**src/rtl/hex_keypad_entry.sv**
```systemverilog
// 4x4 hex keypad scanner with debounce; accepted digits shift into a 16-bit entry register
// exported as a 32-bit MMIO/loopback value, plus a one-cycle key event per press.
module hex_keypad_entry #(
    parameter int SCAN_DIV = 1000,
    parameter int DEBOUNCE = 4
) (
    input  logic        clk,
    input  logic        rst,
    input  logic [3:0]  row_in,
    output logic [3:0]  col_out,
    input  logic        clear,
    output logic [31:0] value_out,
    output logic        key_valid,
    output logic [3:0]  key_code,
    output logic [2:0]  digit_count
);

    localparam int DIV_W = $clog2(SCAN_DIV);
    localparam int FW    = $clog2(DEBOUNCE + 1);
    localparam logic [DIV_W-1:0] DIV_LAST = DIV_W'(SCAN_DIV - 1);
    localparam logic [FW-1:0]    DEB_N    = FW'(DEBOUNCE);

    typedef enum logic [1:0] {
        IDLE  = 2'd0,
        PRESS = 2'd1,
        HELD  = 2'd2
    } state_t;

    logic [3:0]       row_meta;
    logic [3:0]       row_sync;
    logic [DIV_W-1:0] div;
    logic [1:0]       col_idx;
    logic             sample;
    logic             frame_end;

    logic [1:0] acc_cnt;
    logic [3:0] acc_code;
    logic [2:0] col_hits;
    logic [1:0] col_row;
    logic [2:0] tot;
    logic [3:0] frame_code;
    logic       frame_empty;
    logic       frame_single;

    state_t     state, state_next;
    logic [FW-1:0] fcnt, fcnt_next;
    logic [3:0] cand, cand_next;
    logic       accept;

    logic [15:0] value;

    // Rows idle high through external pull-ups, so the synchronizer resets to "no key".
    always_ff @(posedge clk or posedge rst) begin
        if (rst) begin
            row_meta <= 4'hF;
            row_sync <= 4'hF;
        end else begin
            row_meta <= row_in;
            row_sync <= row_meta;
        end
    end

    assign sample    = (div == DIV_LAST);
    assign frame_end = sample && (col_idx == 2'd3);
    assign col_out   = ~(4'b0001 << col_idx);

    always_ff @(posedge clk or posedge rst) begin
        if (rst) begin
            div     <= '0;
            col_idx <= 2'd0;
        end else if (sample) begin
            div     <= '0;
            col_idx <= col_idx + 2'd1;
        end else begin
            div <= div + DIV_W'(1);
        end
    end

    always_comb begin
        col_hits = 3'd0;
        col_row  = 2'd0;
        for (int r = 0; r < 4; r++) begin
            if (!row_sync[r]) begin
                col_hits = col_hits + 3'd1;
                col_row  = 2'(r);
            end
        end
        tot          = {1'b0, acc_cnt} + col_hits;
        frame_code   = (col_hits != 3'd0) ? {col_row, col_idx} : acc_code;
        frame_empty  = (tot == 3'd0);
        frame_single = (tot == 3'd1);
    end

    // Per-frame running tally; a count of 2 already means MULTI, so it saturates there.
    always_ff @(posedge clk or posedge rst) begin
        if (rst) begin
            acc_cnt  <= 2'd0;
            acc_code <= 4'd0;
        end else if (sample) begin
            if (col_idx == 2'd3) begin
                acc_cnt  <= 2'd0;
                acc_code <= 4'd0;
            end else begin
                acc_cnt  <= (tot >= 3'd2) ? 2'd2 : tot[1:0];
                acc_code <= frame_code;
            end
        end
    end

    always_ff @(posedge clk or posedge rst) begin
        if (rst) begin
            state <= IDLE;
            fcnt  <= '0;
            cand  <= 4'd0;
        end else begin
            state <= state_next;
            fcnt  <= fcnt_next;
            cand  <= cand_next;
        end
    end

    always_comb begin
        state_next = state;
        fcnt_next  = fcnt;
        cand_next  = cand;
        accept     = 1'b0;
        if (frame_end) begin
            case (state)
                IDLE: begin
                    if (frame_single) begin
                        cand_next = frame_code;
                        if (DEB_N == FW'(1)) begin
                            accept     = 1'b1;
                            fcnt_next  = '0;
                            state_next = HELD;
                        end else begin
                            fcnt_next  = FW'(1);
                            state_next = PRESS;
                        end
                    end
                end
                PRESS: begin
                    if (!frame_single) begin
                        fcnt_next  = '0;
                        state_next = IDLE;
                    end else if (frame_code != cand) begin
                        cand_next = frame_code;
                        fcnt_next = FW'(1);
                    end else if (fcnt + FW'(1) == DEB_N) begin
                        accept     = 1'b1;
                        fcnt_next  = '0;
                        state_next = HELD;
                    end else begin
                        fcnt_next = fcnt + FW'(1);
                    end
                end
                HELD: begin
                    // fcnt here counts consecutive empty frames toward release.
                    if (!frame_empty) begin
                        fcnt_next = '0;
                    end else if (fcnt + FW'(1) == DEB_N) begin
                        fcnt_next  = '0;
                        state_next = IDLE;
                    end else begin
                        fcnt_next = fcnt + FW'(1);
                    end
                end
                default: begin
                    fcnt_next  = '0;
                    state_next = IDLE;
                end
            endcase
        end
    end

    always_ff @(posedge clk or posedge rst) begin
        if (rst) begin
            key_valid   <= 1'b0;
            key_code    <= 4'd0;
            value       <= 16'h0;
            digit_count <= 3'd0;
        end else begin
            key_valid <= accept;
            if (accept) begin
                key_code <= frame_code;
            end
            if (clear) begin
                value       <= 16'h0;
                digit_count <= 3'd0;
            end else if (accept) begin
                value       <= {value[11:0], frame_code};
                digit_count <= (digit_count == 3'd4) ? 3'd4 : digit_count + 3'd1;
            end
        end
    end

    assign value_out = {16'h0, value};

endmodule

```
**config.mk**
```make
export PLATFORM = ihp-sg13g2
export DESIGN_NAME = hex_keypad_entry
export DESIGN_NICKNAME = d
export VERILOG_FILES = /design/src/rtl/hex_keypad_entry.sv
export SDC_FILE = /design/constraint.sdc
export NUM_CORES = 1
export LEC_CHECK = 0
export ABC_AREA = 1
export BUFFER_PORTS_ARGS = -buffer_cell sg13g2_buf_4
export CAP_MARGIN = 20
export CORE_MARGIN = 35
export CORE_UTILIZATION = 61
export DETAILED_ROUTE_END_ITERATION = 10
export PLACE_DENSITY_LB_ADDON = 0.3
export SYNTH_ARGS = -nofsm -noshare
export SYNTH_HDL_FRONTEND = slang
export SYNTH_SLANG_ARGS = --single-unit
```
**constraint.sdc**
```tcl
create_clock -name clk -period 3.4 [get_ports clk]
set_clock_uncertainty 0.15 [all_clocks]
set_input_delay 0.17 -clock clk [delete_from_list [all_inputs] [get_ports clk]]
set_output_delay 0.17 -clock clk [all_outputs]
set_load 0.01 [all_outputs]
```
After elaboration in Yosys (flattened, before gate mapping)
Index checks and enable logic that the tools add are counted.
{"block": "word_totals", "register_bits": 59, "latchBits": 0, "mem_bits_rw": 0, "rom_bits": 0, "inputBits": 7, "output_inout_bits": 44, "memories": 0}
{"block": "classes", "addsub": 8, "n_mul": 0, "div_mod_pow": 0, "magnitude_cmp": 1, "eq_ne": 15, "n_shift": 1, "mux": 39, "n_bitwise": 1, "reduce_logical": 9}
{"op": "$mux 3", "count": 11}
{"op": "$mux 16", "count": 2}
{"op": "$mux 2", "count": 10}
{"op": "$mux 4", "count": 5}
{"op": "$add 3x1->3 const B", "count": 5}
{"op": "$add 10x1->10 const B", "count": 1}
{"op": "$eq 10x10->1 const B", "count": 1}
{"op": "$mux 10", "count": 1}
{"op": "$ne 2x2->1 const B", "count": 5}
{"op": "$pmux 3 s3", "count": 1}
{"op": "$pmux 4 s2", "count": 1}
{"op": "$mux 1", "count": 7}
{"op": "$eq 3x3->1 const B", "count": 2}
{"op": "$ne 3x3->1 const B", "count": 2}
{"op": "$pmux 2 s3", "count": 1}
{"op": "$reduce_and 6->1", "count": 1}
{"op": "$reduce_and 5->1", "count": 1}
{"op": "$eq 2x2->1 const B", "count": 2}
{"op": "$ne 4x4->1", "count": 1}
{"op": "$not 4->4", "count": 1}
{"op": "$reduce_bool 2->1", "count": 2}
{"op": "$shl 1x2->4 const A", "count": 1}
{"op": "$add 2x3->3", "count": 1}
{"op": "$eq 3x1->1 const B", "count": 1}
{"op": "8 further kinds", "count": 8}

Logic depth before layout (Yosys ltp)
Gate-level depths: netlist (run 1).
{"block": "logic_depth", "depth_word": 16, "depth_mapped": 14, "ltp_nobuf": 13}

Worst setup path before layout (run 1)
Ideal clock, no wire load.
{"block": "synth_path", "path_type": "reg-to-reg", "startpoint": "reg row_sync[1]", "endpoint": "reg value[5]", "t_arrival_ns": 1.144, "setup_slack_ns": 1.984, "stages_incl_launch_ff": 14, "period_less_slack_ns": 1.416, "cell_sequence": "dfrbpq_1 inv_2 nand2_2 nand3_1 nand2_1 a21oi_2 nor2_2 nand2_2 nor2b_2 nand3_1 buf_4 buf_8 nor2b_2 a21oi_2"}
{"block": "synth_via", "elab_chain_len": 13, "word_cells_on_any_way": 18, "classes_between": "add/sub (3); eq/ne (2); mux (11); reduce/logical (2)"}
{"item": "start, declared", "line": "30", "rtl": "logic [3:0] row_sync;"}
{"item": "start signal, assigned", "line": "59", "rtl": "row_sync <= row_meta;"}
{"item": "$mux 3", "line": "83", "rtl": "if (!row_sync[r]) begin"}
{"item": "$add 3x1->3", "line": "84", "rtl": "col_hits = col_hits + 3'd1;"}
{"item": "$mux 3", "line": "83"}
{"item": "$add 3x1->3", "line": "84"}
{"item": "$mux 3", "line": "83"}
{"item": "$reduce_bool 3->1", "line": "89", "rtl": "frame_code = (col_hits != 3'd0) ? {col_row, col_idx} : acc_code;"}
{"item": "$mux 4", "line": "89"}
{"item": "$ne 4x4->1", "line": "146", "rtl": "end else if (frame_code != cand) begin"}
{"item": "$mux 1", "line": "146"}
{"item": "$mux 1 *", "line": "143", "rtl": "if (!frame_single) begin"}
{"item": "$mux 1 *", "line": "128", "rtl": "case (state)"}
{"item": "$mux 1 *", "line": "127", "rtl": "if (frame_end) begin"}
{"item": "$reduce_bool 2->1 (no source line) *"}
{"item": "end signal, assigned", "line": "191", "rtl": "value <= {value[11:0], frame_code};"}
{"item": "end, declared", "line": "50", "rtl": "logic [15:0] value;"}
Every way passes the cells marked *; elsewhere a longest branch is shown, timed or not.
A chain may end at the register's enable or synchronous reset.

Final worst setup path (run 1)
{"block": "layout_path", "startpoint": "reg row_sync[3]", "endpoint": "reg value[5]"}
{"block": "layout_via", "elab_chain_len": 9, "word_cells_on_any_way": 12, "classes_between": "add/sub (1); eq/ne (2); mux (7); reduce/logical (2)"}
{"item": "$mux 3", "line": "83"}
{"item": "$reduce_bool 3->1", "line": "89"}
{"item": "$mux 4", "line": "89"}
{"item": "$ne 4x4->1", "line": "146"}
{"item": "$mux 1", "line": "146"}
{"item": "$mux 1 *", "line": "143"}
{"item": "$mux 1 *", "line": "128"}
{"item": "$mux 1 *", "line": "127"}
{"item": "$reduce_bool 2->1 (no source line) *"}
Marks and branches as above.

==> results of run 1 <==
-- worst max-delay path by stage --
stage	startpoint	to	slack [ps]
after floorplan	rst	acc_cnt[0]	1840
after global routing	row_sync[3]	value[3]	1200
after global placement	row_sync[3]	value[0]	1430
after CTS	row_sync[3]	value[3]	1390
after detailed placement	row_sync[3]	value[3]	1400
final	row_sync[3]	value[5]	1350
-- flip-flops by register name (all words and copies together) (netlist names) --
name,flops
div,10
acc_cnt,2
key_valid,1
value,16
acc_code,4
row_meta,4
digit_count,3
key_code,4
cand,4
row_sync,4
state,2
col_idx,2
fcnt,3
-- metrics by stage --
stage                     setup WS (ps)  util [%]
after floorplan                    1840         -
after global placement             1430      71.8
after detailed placement           1400      71.8
after CTS                          1390      78.0
after global routing               1200      78.0
final                              1350      78.0
-- layout make-up --
cell class / count / area, sq um
Fill cell: 351 / 1770
Inverter: 40 / 220
Clock inverter: 5 / 27.2
Timing Repair Buffer: 56 / 699
Tie cell: 16 / 116
Sequential cell: 59 / 2890
Multi-Input combinational cell: 222 / 1940
Clock buffer: 17 / 392
-- cell usage after synthesis (3+ instances only) --
library cell   n
a21oi_1       17
buf_1         18
dfrbpq_1      59
inv_1         39
nand2_1       84
nand2_2        8
nand3_1       31
nand3b_1       3
nor2_1        17
nor2_2         3
nor2b_1        8
nor2b_2        6
nor3_1         7
o21ai_1       22
xnor2_1        3
-- power by group --
part | internal (mW) | total, mW | switching (mW)
Sequential | 0.939 | 0.943 | 0.00428
Clock | 0.358 | 0.557 | 0.199
Combinational | 0.0186 | 0.0537 | 0.0350
-- cell families (layout without fill, tap and decap cells) --
group,after synthesis,count (layout)
other,1,16
buffers and inverters,63,118
and+or+nand+nor,176,176
AOI/OAI and AO/OA,41,41
xor gates and xnor gates,5,5
DFF,59,59
-- routing by layer --
metal | vias up | track usage [%] | wire length [microns] | share of wire (%)
Metal1 | 1255 | - | - | -
Metal2 | 1025 | 13.0 | 5520 | 55
Metal3 | 35 | 8.40 | 4260 | 43
Metal4 | 0 | 0 | 170 | 1.7
Metal5 | - | 0 | 0 | 0
-- worst reg2reg max path: stages, from the launching register on --
cell      delay, ps
dfrbpq_1        210
nor2_2          170
nand3_1         140
nand2_2          80
nor2_1           40
nor2_1           60
nand2_1          90
nor3_2          130
nand3_1         260
buf_1           190
buf_1           130
buf_1           160
nor2b_2          80
a21oi_2          30
==> impl_metrics.ini, run 1 <==
[place]
portBuffers = 34
hpwl_microns = 7690
placed_area_sq_um = 5780
dp.cells = 388
routabilityCongestion = 0.516

[clocking]
numCtsBuffers = 17
postCtsSetupBuffers = 0
cts.clk_slew.worst_paths_ps = 30
cts.root.buffer_cell = buf_4
clk_latency_ps = 330
cts.sinks = 59
htreeDepth = 4
cts_hold_buf = 5
post_cts_resized = 0
cts.path.max_buffers = 2
cts_tree = done

[timing]
holdWs_ps = 43.8
hold_violations = 0
drv_slew = 0
tns_ps = 0
drv_fanout = 1
tightest_slew_ps = 317
period_share_pct = 60.2
fin_crit_ps = 2050
maxSlewHeadroom_pct = 87.4
finalSetupViolCount = 0
clock.fmax_mhz = 488
rsz0062_at_grt = no

[worst_hold_path]
hp-class = input pin to async pin

[route]
drt_iter0_drc = 116
wl_per_cell_microns = 24.0
drcViolationCount = 0
route.vias.total = 2315
viasPerCell = 5.58
drtPass1Iterations = 4
antenna_left = 0
wl_microns = 9950

[global_routing]
grt_overflow_total = 0
grt_pass1_wl_microns = 15300
grt_usage_pct = 5.23
antenna_found_initial = 0
grt_max_degree = 17
first_global_vias = 2380

[finish]
nets = 419
antennaDiodeCount = 0
fin_area_sq_um = 6280
fin_cells = 415
final_common_cell = nand2_1
area_growth_pct = 19.2
drive_above_1_share_pct = 17.3
layout.cells.most_common_list = nand2_1 (84), dfrbpq_1 (59), inv_1 (44)

[worst_setup_path]
end_kind = register
timing.rr.end = value[5]
worstSetupPathType = register to register
crit_fanout = 7
ff2ff_setup_slack_ps = 1350
path_cells = nor2_2 -> nand3_1 -> nand2_2 -> nor2_1 -> nor2_1 -> nand2_1 -> nor3_2 -> nand3_1 -> buf_1 -> buf_1 -> buf_1 -> nor2b_2 -> a21oi_2
critPathTopFamily = simple AND/OR/NAND/NOR gates
arrival_ps = 2100
cp.depth = 13
required_ps = 3460
slowest_stage = nand3_1
max_stage_delay_ps = 260
start_kind = register
rr_startpoint = row_sync[3]
worstRegToRegCells = 13
critPathBufInv = 3
crit_top_cell = buf_1

[yosys]
seq_area_frac_synth_pct = 54.9
yosys_warnings = 1
synth_area_sq_um = 5270
avgSynthCellArea_sq_um = 15.3
synth-simple-area-share_pct = 28.1
yosys_register_bits = 59
synth_xor_area_share_pct = 1.38
synth-compound-area-share_pct = 7.27
synthMuxAreaShare_pct = 0
synth_top_area_share_pct = 54.9
synth_comb_area_leader = simple AND/OR/NAND/NOR gates
synth_cells = 345
synth.largest_area_cell = dfrbpq_1
synth_cell_types = 27
synth.area.top_cells = dfrbpq_1 (55%), nand2_1 (12%), nand3_1 (5.3%), inv_1 (4.0%), o21ai_1 (3.8%)
synth_flop_cell = dfrbpq_1

[run]
maxCapViolCount = 0

[die]
coreArea_sq_um = 8050
die_area_sq_um = 26500
initial_core_util_pct = 65.4
die_h_microns = 163
die_w_microns = 163
num_io_pins = 51
taps = 0
row_count = 23

[power]
peakVddDrop_v = 0.00154
p_leak_nw = 152
power_mw = 1.55
power-per-cell-area_nw_per_um2 = 247

[outcome]
violations = max-fanout violations
status = complete, but fails checks
Power figures use the tool's default switching activity.
==> run 2, diff against run 1 <==
--- a/config.mk
+++ b/config.mk
@@ -9,7 +9,7 @@
 export BUFFER_PORTS_ARGS = -buffer_cell sg13g2_buf_4
 export CAP_MARGIN = 20
 export CORE_MARGIN = 35
-export CORE_UTILIZATION = 61
+export CORE_UTILIZATION = 51
 export DETAILED_ROUTE_END_ITERATION = 10
 export PLACE_DENSITY_LB_ADDON = 0.3
 export SYNTH_ARGS = -nofsm -noshare
==> constraint.sdc (replaced) <==
create_clock -name clk -period 1.71 [get_ports clk]
set_clock_uncertainty 0.15 [all_clocks]
set_input_delay 0.0855 -clock clk [delete_from_list [all_inputs] [get_ports clk]]
set_output_delay 0.0855 -clock clk [all_outputs]
set_load 0.01 [all_outputs]
==> run 2 against run 1 <==
  * The run still ends with max-fanout violations unresolved
  * Via count up 0.73%
  * Worst hold slack is essentially flat
  * Non-clock buffer count up 9
  * Combinational power grew 100%
  * First-iteration DRC count fell by 3.4%
  * Fmax grew 28%
  * Cell count rose by 2.2%
  * Die area rose by 11%
  * Power increased by 98%
  * Utilization is 14 points lower
  * Global-route usage fell by 0.64 points
  * Largest cell class unchanged
  * Sequential share of layout area decreased by 0.81 points
==> impl_metrics.ini, run 2 (synthesis gave the netlist of run 1 again) <==
[outcome]
status = complete, but fails checks
violations = max-fanout violations

[route]
route.vias.total = 2332
wl_per_cell_microns = 22.7
viasPerCell = 5.50
antenna_left = 0
drtPass1Iterations = 4
drt_iter0_drc = 112
wl_microns = 9640
drcViolationCount = 0

[timing]
tns_ps = 0
clock.fmax_mhz = 626
fin_crit_ps = 1600
drv_fanout = 1
worst_slack_ps = 112
maxSlewHeadroom_pct = 90.8
drv_slew = 0
rsz0062_at_grt = no
hold_violations = 0
tightest_slew_ps = 230
finalSetupViolCount = 0
period_share_pct = 93.4

[worst_setup_path]
worstRegToRegCells = 11
arrival_ps = 1660
end_kind = register
rr_startpoint = row_sync[3]
worstSetupPathType = register to register
start_kind = register
crit_fanout = 8
ff2ff_setup_slack_ps = 110
required_ps = 1770
critPathLaunch = row_sync[3]
timing.rr.end = value[3]

[finish]
nets = 428
reg.largest.list = value (16), div (10)
final_common_cell = nand2_1
largest_register_ffs = 16
area_growth_pct = 21.3
drive_above_1_share_pct = 18.4
top_register = value
layout.cells.most_common_list = nand2_1 (84), dfrbpq_1 (59), inv_1 (44)
antennaDiodeCount = 0

[global_routing]
first_global_vias = 2370
grt_usage_pct = 4.59
antenna_found_initial = 0
grt_max_degree = 17
grt_pass1_wl_microns = 15000
grt_overflow_total = 0

[die]
coreArea_sq_um = 9950
num_io_pins = 51
row_count = 26
die_w_microns = 172
die_h_microns = 172
initial_core_util_pct = 52.9
die_area_sq_um = 29500
taps = 0

[clocking]
cts.sinks = 59
numCtsBuffers = 17
htreeDepth = 4
cts.clk_slew.worst_paths_ps = 30
cts_tree = done
cts.root.buffer_cell = buf_4
cts.path.max_buffers = 2
clk_latency_ps = 330

[place]
portBuffers = 34
pre_cts_ws_ps = 65.9
routabilityCongestion = 0.501
hpwl_microns = 7810

[power]
power.share.switching_pct = 15.0
switchingPower_mw = 0.462
peakVddDrop_v = 0.00849
pwr-share-comb_pct = 3.5
p_leak_nw = 262
power-per-cell-area_nw_per_um2 = 482
p_int_mw = 2.62
pwr-share-seq_pct = 60.9
p_clk_share_pct = 35.6

[run]
maxCapViolCount = 0

[worst_hold_path]
min-delay-start = row_meta[0]
min_path_cells = 0
hold_end = row_sync[0]
hp-class = register to register
## run 2: cell count changes in the layout (fill, tap and decap cells not counted)
cell / previous run / this run
buf_2: 0 / 1
buf_4: 35 / 40
buf_1: 17 / 19
dlygate4sd3_1: 5 / 6
## run 2: final cells by class
cell class / instances / area (sq um)
fill: 511 / 3560
sequential: 59 / 2890
multi-input combinational: 222 / 1940
timing repair buffer: 65 / 811
clock buffer: 17 / 392
inverter: 40 / 220
tie: 16 / 116
clock inverter: 5 / 27.2
## run 2: power by group through the flow
stage | registers (mW) | logic, mW | clock network, mW
global route | 1.88 | 0.123 | 1.18
finish | 1.88 | 0.109 | 1.10
floorplan | 1.89 | 0.0676 | 0
detailed placement | 1.89 | 0.0978 | 0
CTS | 1.88 | 0.107 | 1.12
global placement | 1.89 | 0.0958 | 0
## run 2: stage by stage
stage | instance area (sq um) | total power, mW | hold WS [ps] | cells | utilization (%)
floorplan | 5380 | 1.96 | -13.7 | 360 | -
global placement | 5840 | 1.99 | 35.0 | 393 | 58.7
detailed placement | 5840 | 1.99 | 34.8 | 393 | 58.7
CTS | 6360 | 3.10 | 43.3 | 421 | 63.9
global route | 6390 | 3.18 | 48.4 | 424 | 64.2
finish | 6390 | 3.08 | 43.4 | 424 | 64.2
## run 2: how the worst max path moves through the flow
stage	end	cells past startpoint	slack, ps
2_1_floorplan	acc_cnt[0]	1	230
3_3_place_gp	value[12]	11	90
5_1_grt	value[3]	12	0.2
3_5_place_dp	value[2]	11	70
4_1_cts	key_code[2]	10	50
6_report	value[3]	11	110
## run 2: layer usage
layer	vias up	track usage (%)	wire (microns)
Metal1	1268	-	-
Metal5	-	0	0
Metal2	1013	11.9	5390
Metal3	51	6.99	3960
Metal4	0	0	289
## run 2: timing repair
item                                   in CTS  in global routing
gates resized for setup                     0                  1
setup buffers                               0                  3
endpoints found under the hold margin      18                  0
setup endpoints to repair                   0                 25
hold buffers                                6                  0
## run 2: worst max-delay path, stage by stage (launching register included)
cell and delay [ps]:
dfrbpq_1 210, nor2_2 160, nand2_2 100, nand2_1 80
nand3_1 80, nand2_1 50, nand2_1 80, nor3_2 130
nand2_2 90, nor2b_2 170, nand3_1 130, nand2_1 50
==> run 3, diff against run 2 <==
--- a/config.mk
+++ b/config.mk
@@ -8,8 +8,10 @@
 export ABC_AREA = 1
 export BUFFER_PORTS_ARGS = -buffer_cell sg13g2_buf_4
 export CAP_MARGIN = 20
+export CELL_PAD_IN_SITES_DETAIL_PLACEMENT = 0
+export CELL_PAD_IN_SITES_GLOBAL_PLACEMENT = 2
 export CORE_MARGIN = 35
-export CORE_UTILIZATION = 51
+export CORE_UTILIZATION = 33
 export DETAILED_ROUTE_END_ITERATION = 10
 export PLACE_DENSITY_LB_ADDON = 0.3
 export SYNTH_ARGS = -nofsm -noshare
==> run 3 against run 2 <==
  * The run still ends with max-fanout violations unresolved
  * Sequential power about the same
  * Utilization decreased by 22 points
  * Non-clock buffer count increased by 8
  * Register-to-register slack got worse by 20 ps
  * Largest power group unchanged
  * Worst setup slack got worse by 21 ps
  * Fmax decreased by 1.3%
==> impl_metrics.ini, run 3 (synthesis gave the netlist of run 1 again) <==
[worst_setup_path]
critPathTopFamily = simple AND/OR/NAND/NOR gates
critPathBufInv = 3
worstSetupPathType = register to register
crit_top_cell = nand3_1
path_cells = nand2_1 -> nand3_1 -> buf_1 -> nand3_1 -> nand3_1 -> nand2_2 -> nor2b_2 -> nand3_1 -> buf_8 -> buf_2 -> nand3_1 -> nand2_1
end_kind = register
crit_fanout = 8
arrival_ps = 1680
required_ps = 1770
max_stage_delay_ps = 210
start_kind = register
slowest_stage = dfrbpq_2

[finish]
top_register = value
drive_above_1_share_pct = 20.1
layout.cells.most_common_list = nand2_1 (83), dfrbpq_1 (56), inv_1 (44)
fin_cells = 432
reg.largest.list = value (16), div (10)
area_growth_pct = 23.3
final_common_cell = nand2_1
largest_register_ffs = 16
antennaDiodeCount = 0
nets = 436

[timing]
drv_fanout = 1
holdWs_ps = 41.6
clock.fmax_mhz = 618
maxSlewHeadroom_pct = 90.5
tightest_slew_ps = 237
fin_crit_ps = 1620
hold_violations = 0
finalSetupViolCount = 0
drv_slew = 0
period_share_pct = 94.7

[route]
route.vias.total = 2327
drtPass1Iterations = 4
wl_per_cell_microns = 24.1
drcViolationCount = 0
wl_microns = 10400
viasPerCell = 5.39
antenna_left = 0
drt_iter0_drc = 56

[clocking]
cts.path.max_buffers = 2
cts_tree = done
cts.sinks = 59
numCtsBuffers = 17
cts.clk_slew.worst_paths_ps = 30
htreeDepth = 4
clk_latency_ps = 330
cts.root.buffer_cell = buf_4

[power]
power-per-cell-area_nw_per_um2 = 478
p_leak_nw = 577
pwr-share-comb_pct = 3.8
p_clk_share_pct = 35.8
switchingPower_mw = 0.480
power_mw = 3.10
pwr-share-seq_pct = 60.5
p_int_mw = 2.62
power.share.switching_pct = 15.5
peakVddDrop_v = 0.0104

[place]
hpwl_microns = 8140
portBuffers = 34
routabilityCongestion = 0.488
dp.cells = 395

[die]
die_area_sq_um = 38600
coreArea_sq_um = 15300
die_w_microns = 196
row_count = 32
taps = 0
num_io_pins = 51
initial_core_util_pct = 34.5
die_h_microns = 196

[global_routing]
first_global_vias = 2434
grt_overflow_total = 0
grt_max_degree = 17
grt_usage_pct = 3.73
grt_pass1_wl_microns = 16200
antenna_found_initial = 0

[outcome]
violations = max-fanout violations
status = complete, but fails checks

[worst_hold_path]
hp-class = register to register

[run]
maxCapViolCount = 0
[run 3: cell types whose count changed in the layout (fill, tap and decap cells not counted), sizes merged]
cell,previous run,this run
buf,76,84
[run 3: layout make-up]
| class | instances | area (sq um) |
|---|---|---|
| repair buffers | 73 | 904 |
| multi-input cells | 222 | 1940 |
| fillers | 982 | 8770 |
| flip-flops and latches | 59 | 2900 |
| inverters | 40 | 220 |
| clock inverters | 5 | 27.2 |
| tie cells | 16 | 116 |
| clock buffers | 17 | 392 |
[run 3: metrics by stage]
step | TNS (ps) | instance area (sq um) | util [%] | setup slack, ps
after floorplan | 0 | 5380 | - | 232
after global placement | 0 | 5850 | 38.3 | 85.3
after detailed placement | 0 | 5850 | 38.3 | 54.5
after CTS | 0 | 6370 | 41.7 | 42.6
after global routing | -357 | 6500 | 42.5 | -31.5
final | 0 | 6500 | 42.5 | 91.2
[run 3: repair_timing]
item | in CTS | in global routing
setup endpoints to repair | 0 | 25
endpoints found under the hold margin | 19 | 0
hold buffers | 6 | 0
gates resized for setup | 0 | 13
setup buffers | 0 | 9
[run 3: final timing paths]
path	start	endpoint	slack [ps]	cells past startpoint
min in group asynchronous	rst	fcnt[0]	340	3
max in group asynchronous	rst	key_code[2]	650	5
hold reg to reg	row_meta[0]	row_sync[0]	40	0
setup / recovery	row_sync[1]	value[2]	90	12
setup reg to reg	row_sync[1]	value[2]	90	12
hold / removal	row_meta[0]	row_sync[0]	40	0
[run 3: worst reg2reg max path: cells and delay by family (launching register included)]
| kind | cells | stage delay (ps) |
|---|---|---|
| and+or+nand+nor | 9 | 840 |
| buffers and inverters | 3 | 300 |
| DFF | 1 | 210 |
[run 3: metal layers]
metal   vias to the layer above  wire, microns  track usage (%)
Metal1                     1293              -                -
Metal2                     1021           5830             8.85
Metal3                       13           4550             6.30
Metal4                        0             44                0
Metal5                        -              0                0
[run 3: power by group through the flow]
stage / clock network [mW] / registers, mW / logic (mW)
after floorplan: 0 / 1.89 / 0.0676
after global placement: 0 / 1.89 / 0.101
after detailed placement: 0 / 1.89 / 0.102
after CTS: 1.13 / 1.88 / 0.111
after global routing: 1.20 / 1.88 / 0.133
final: 1.11 / 1.88 / 0.117
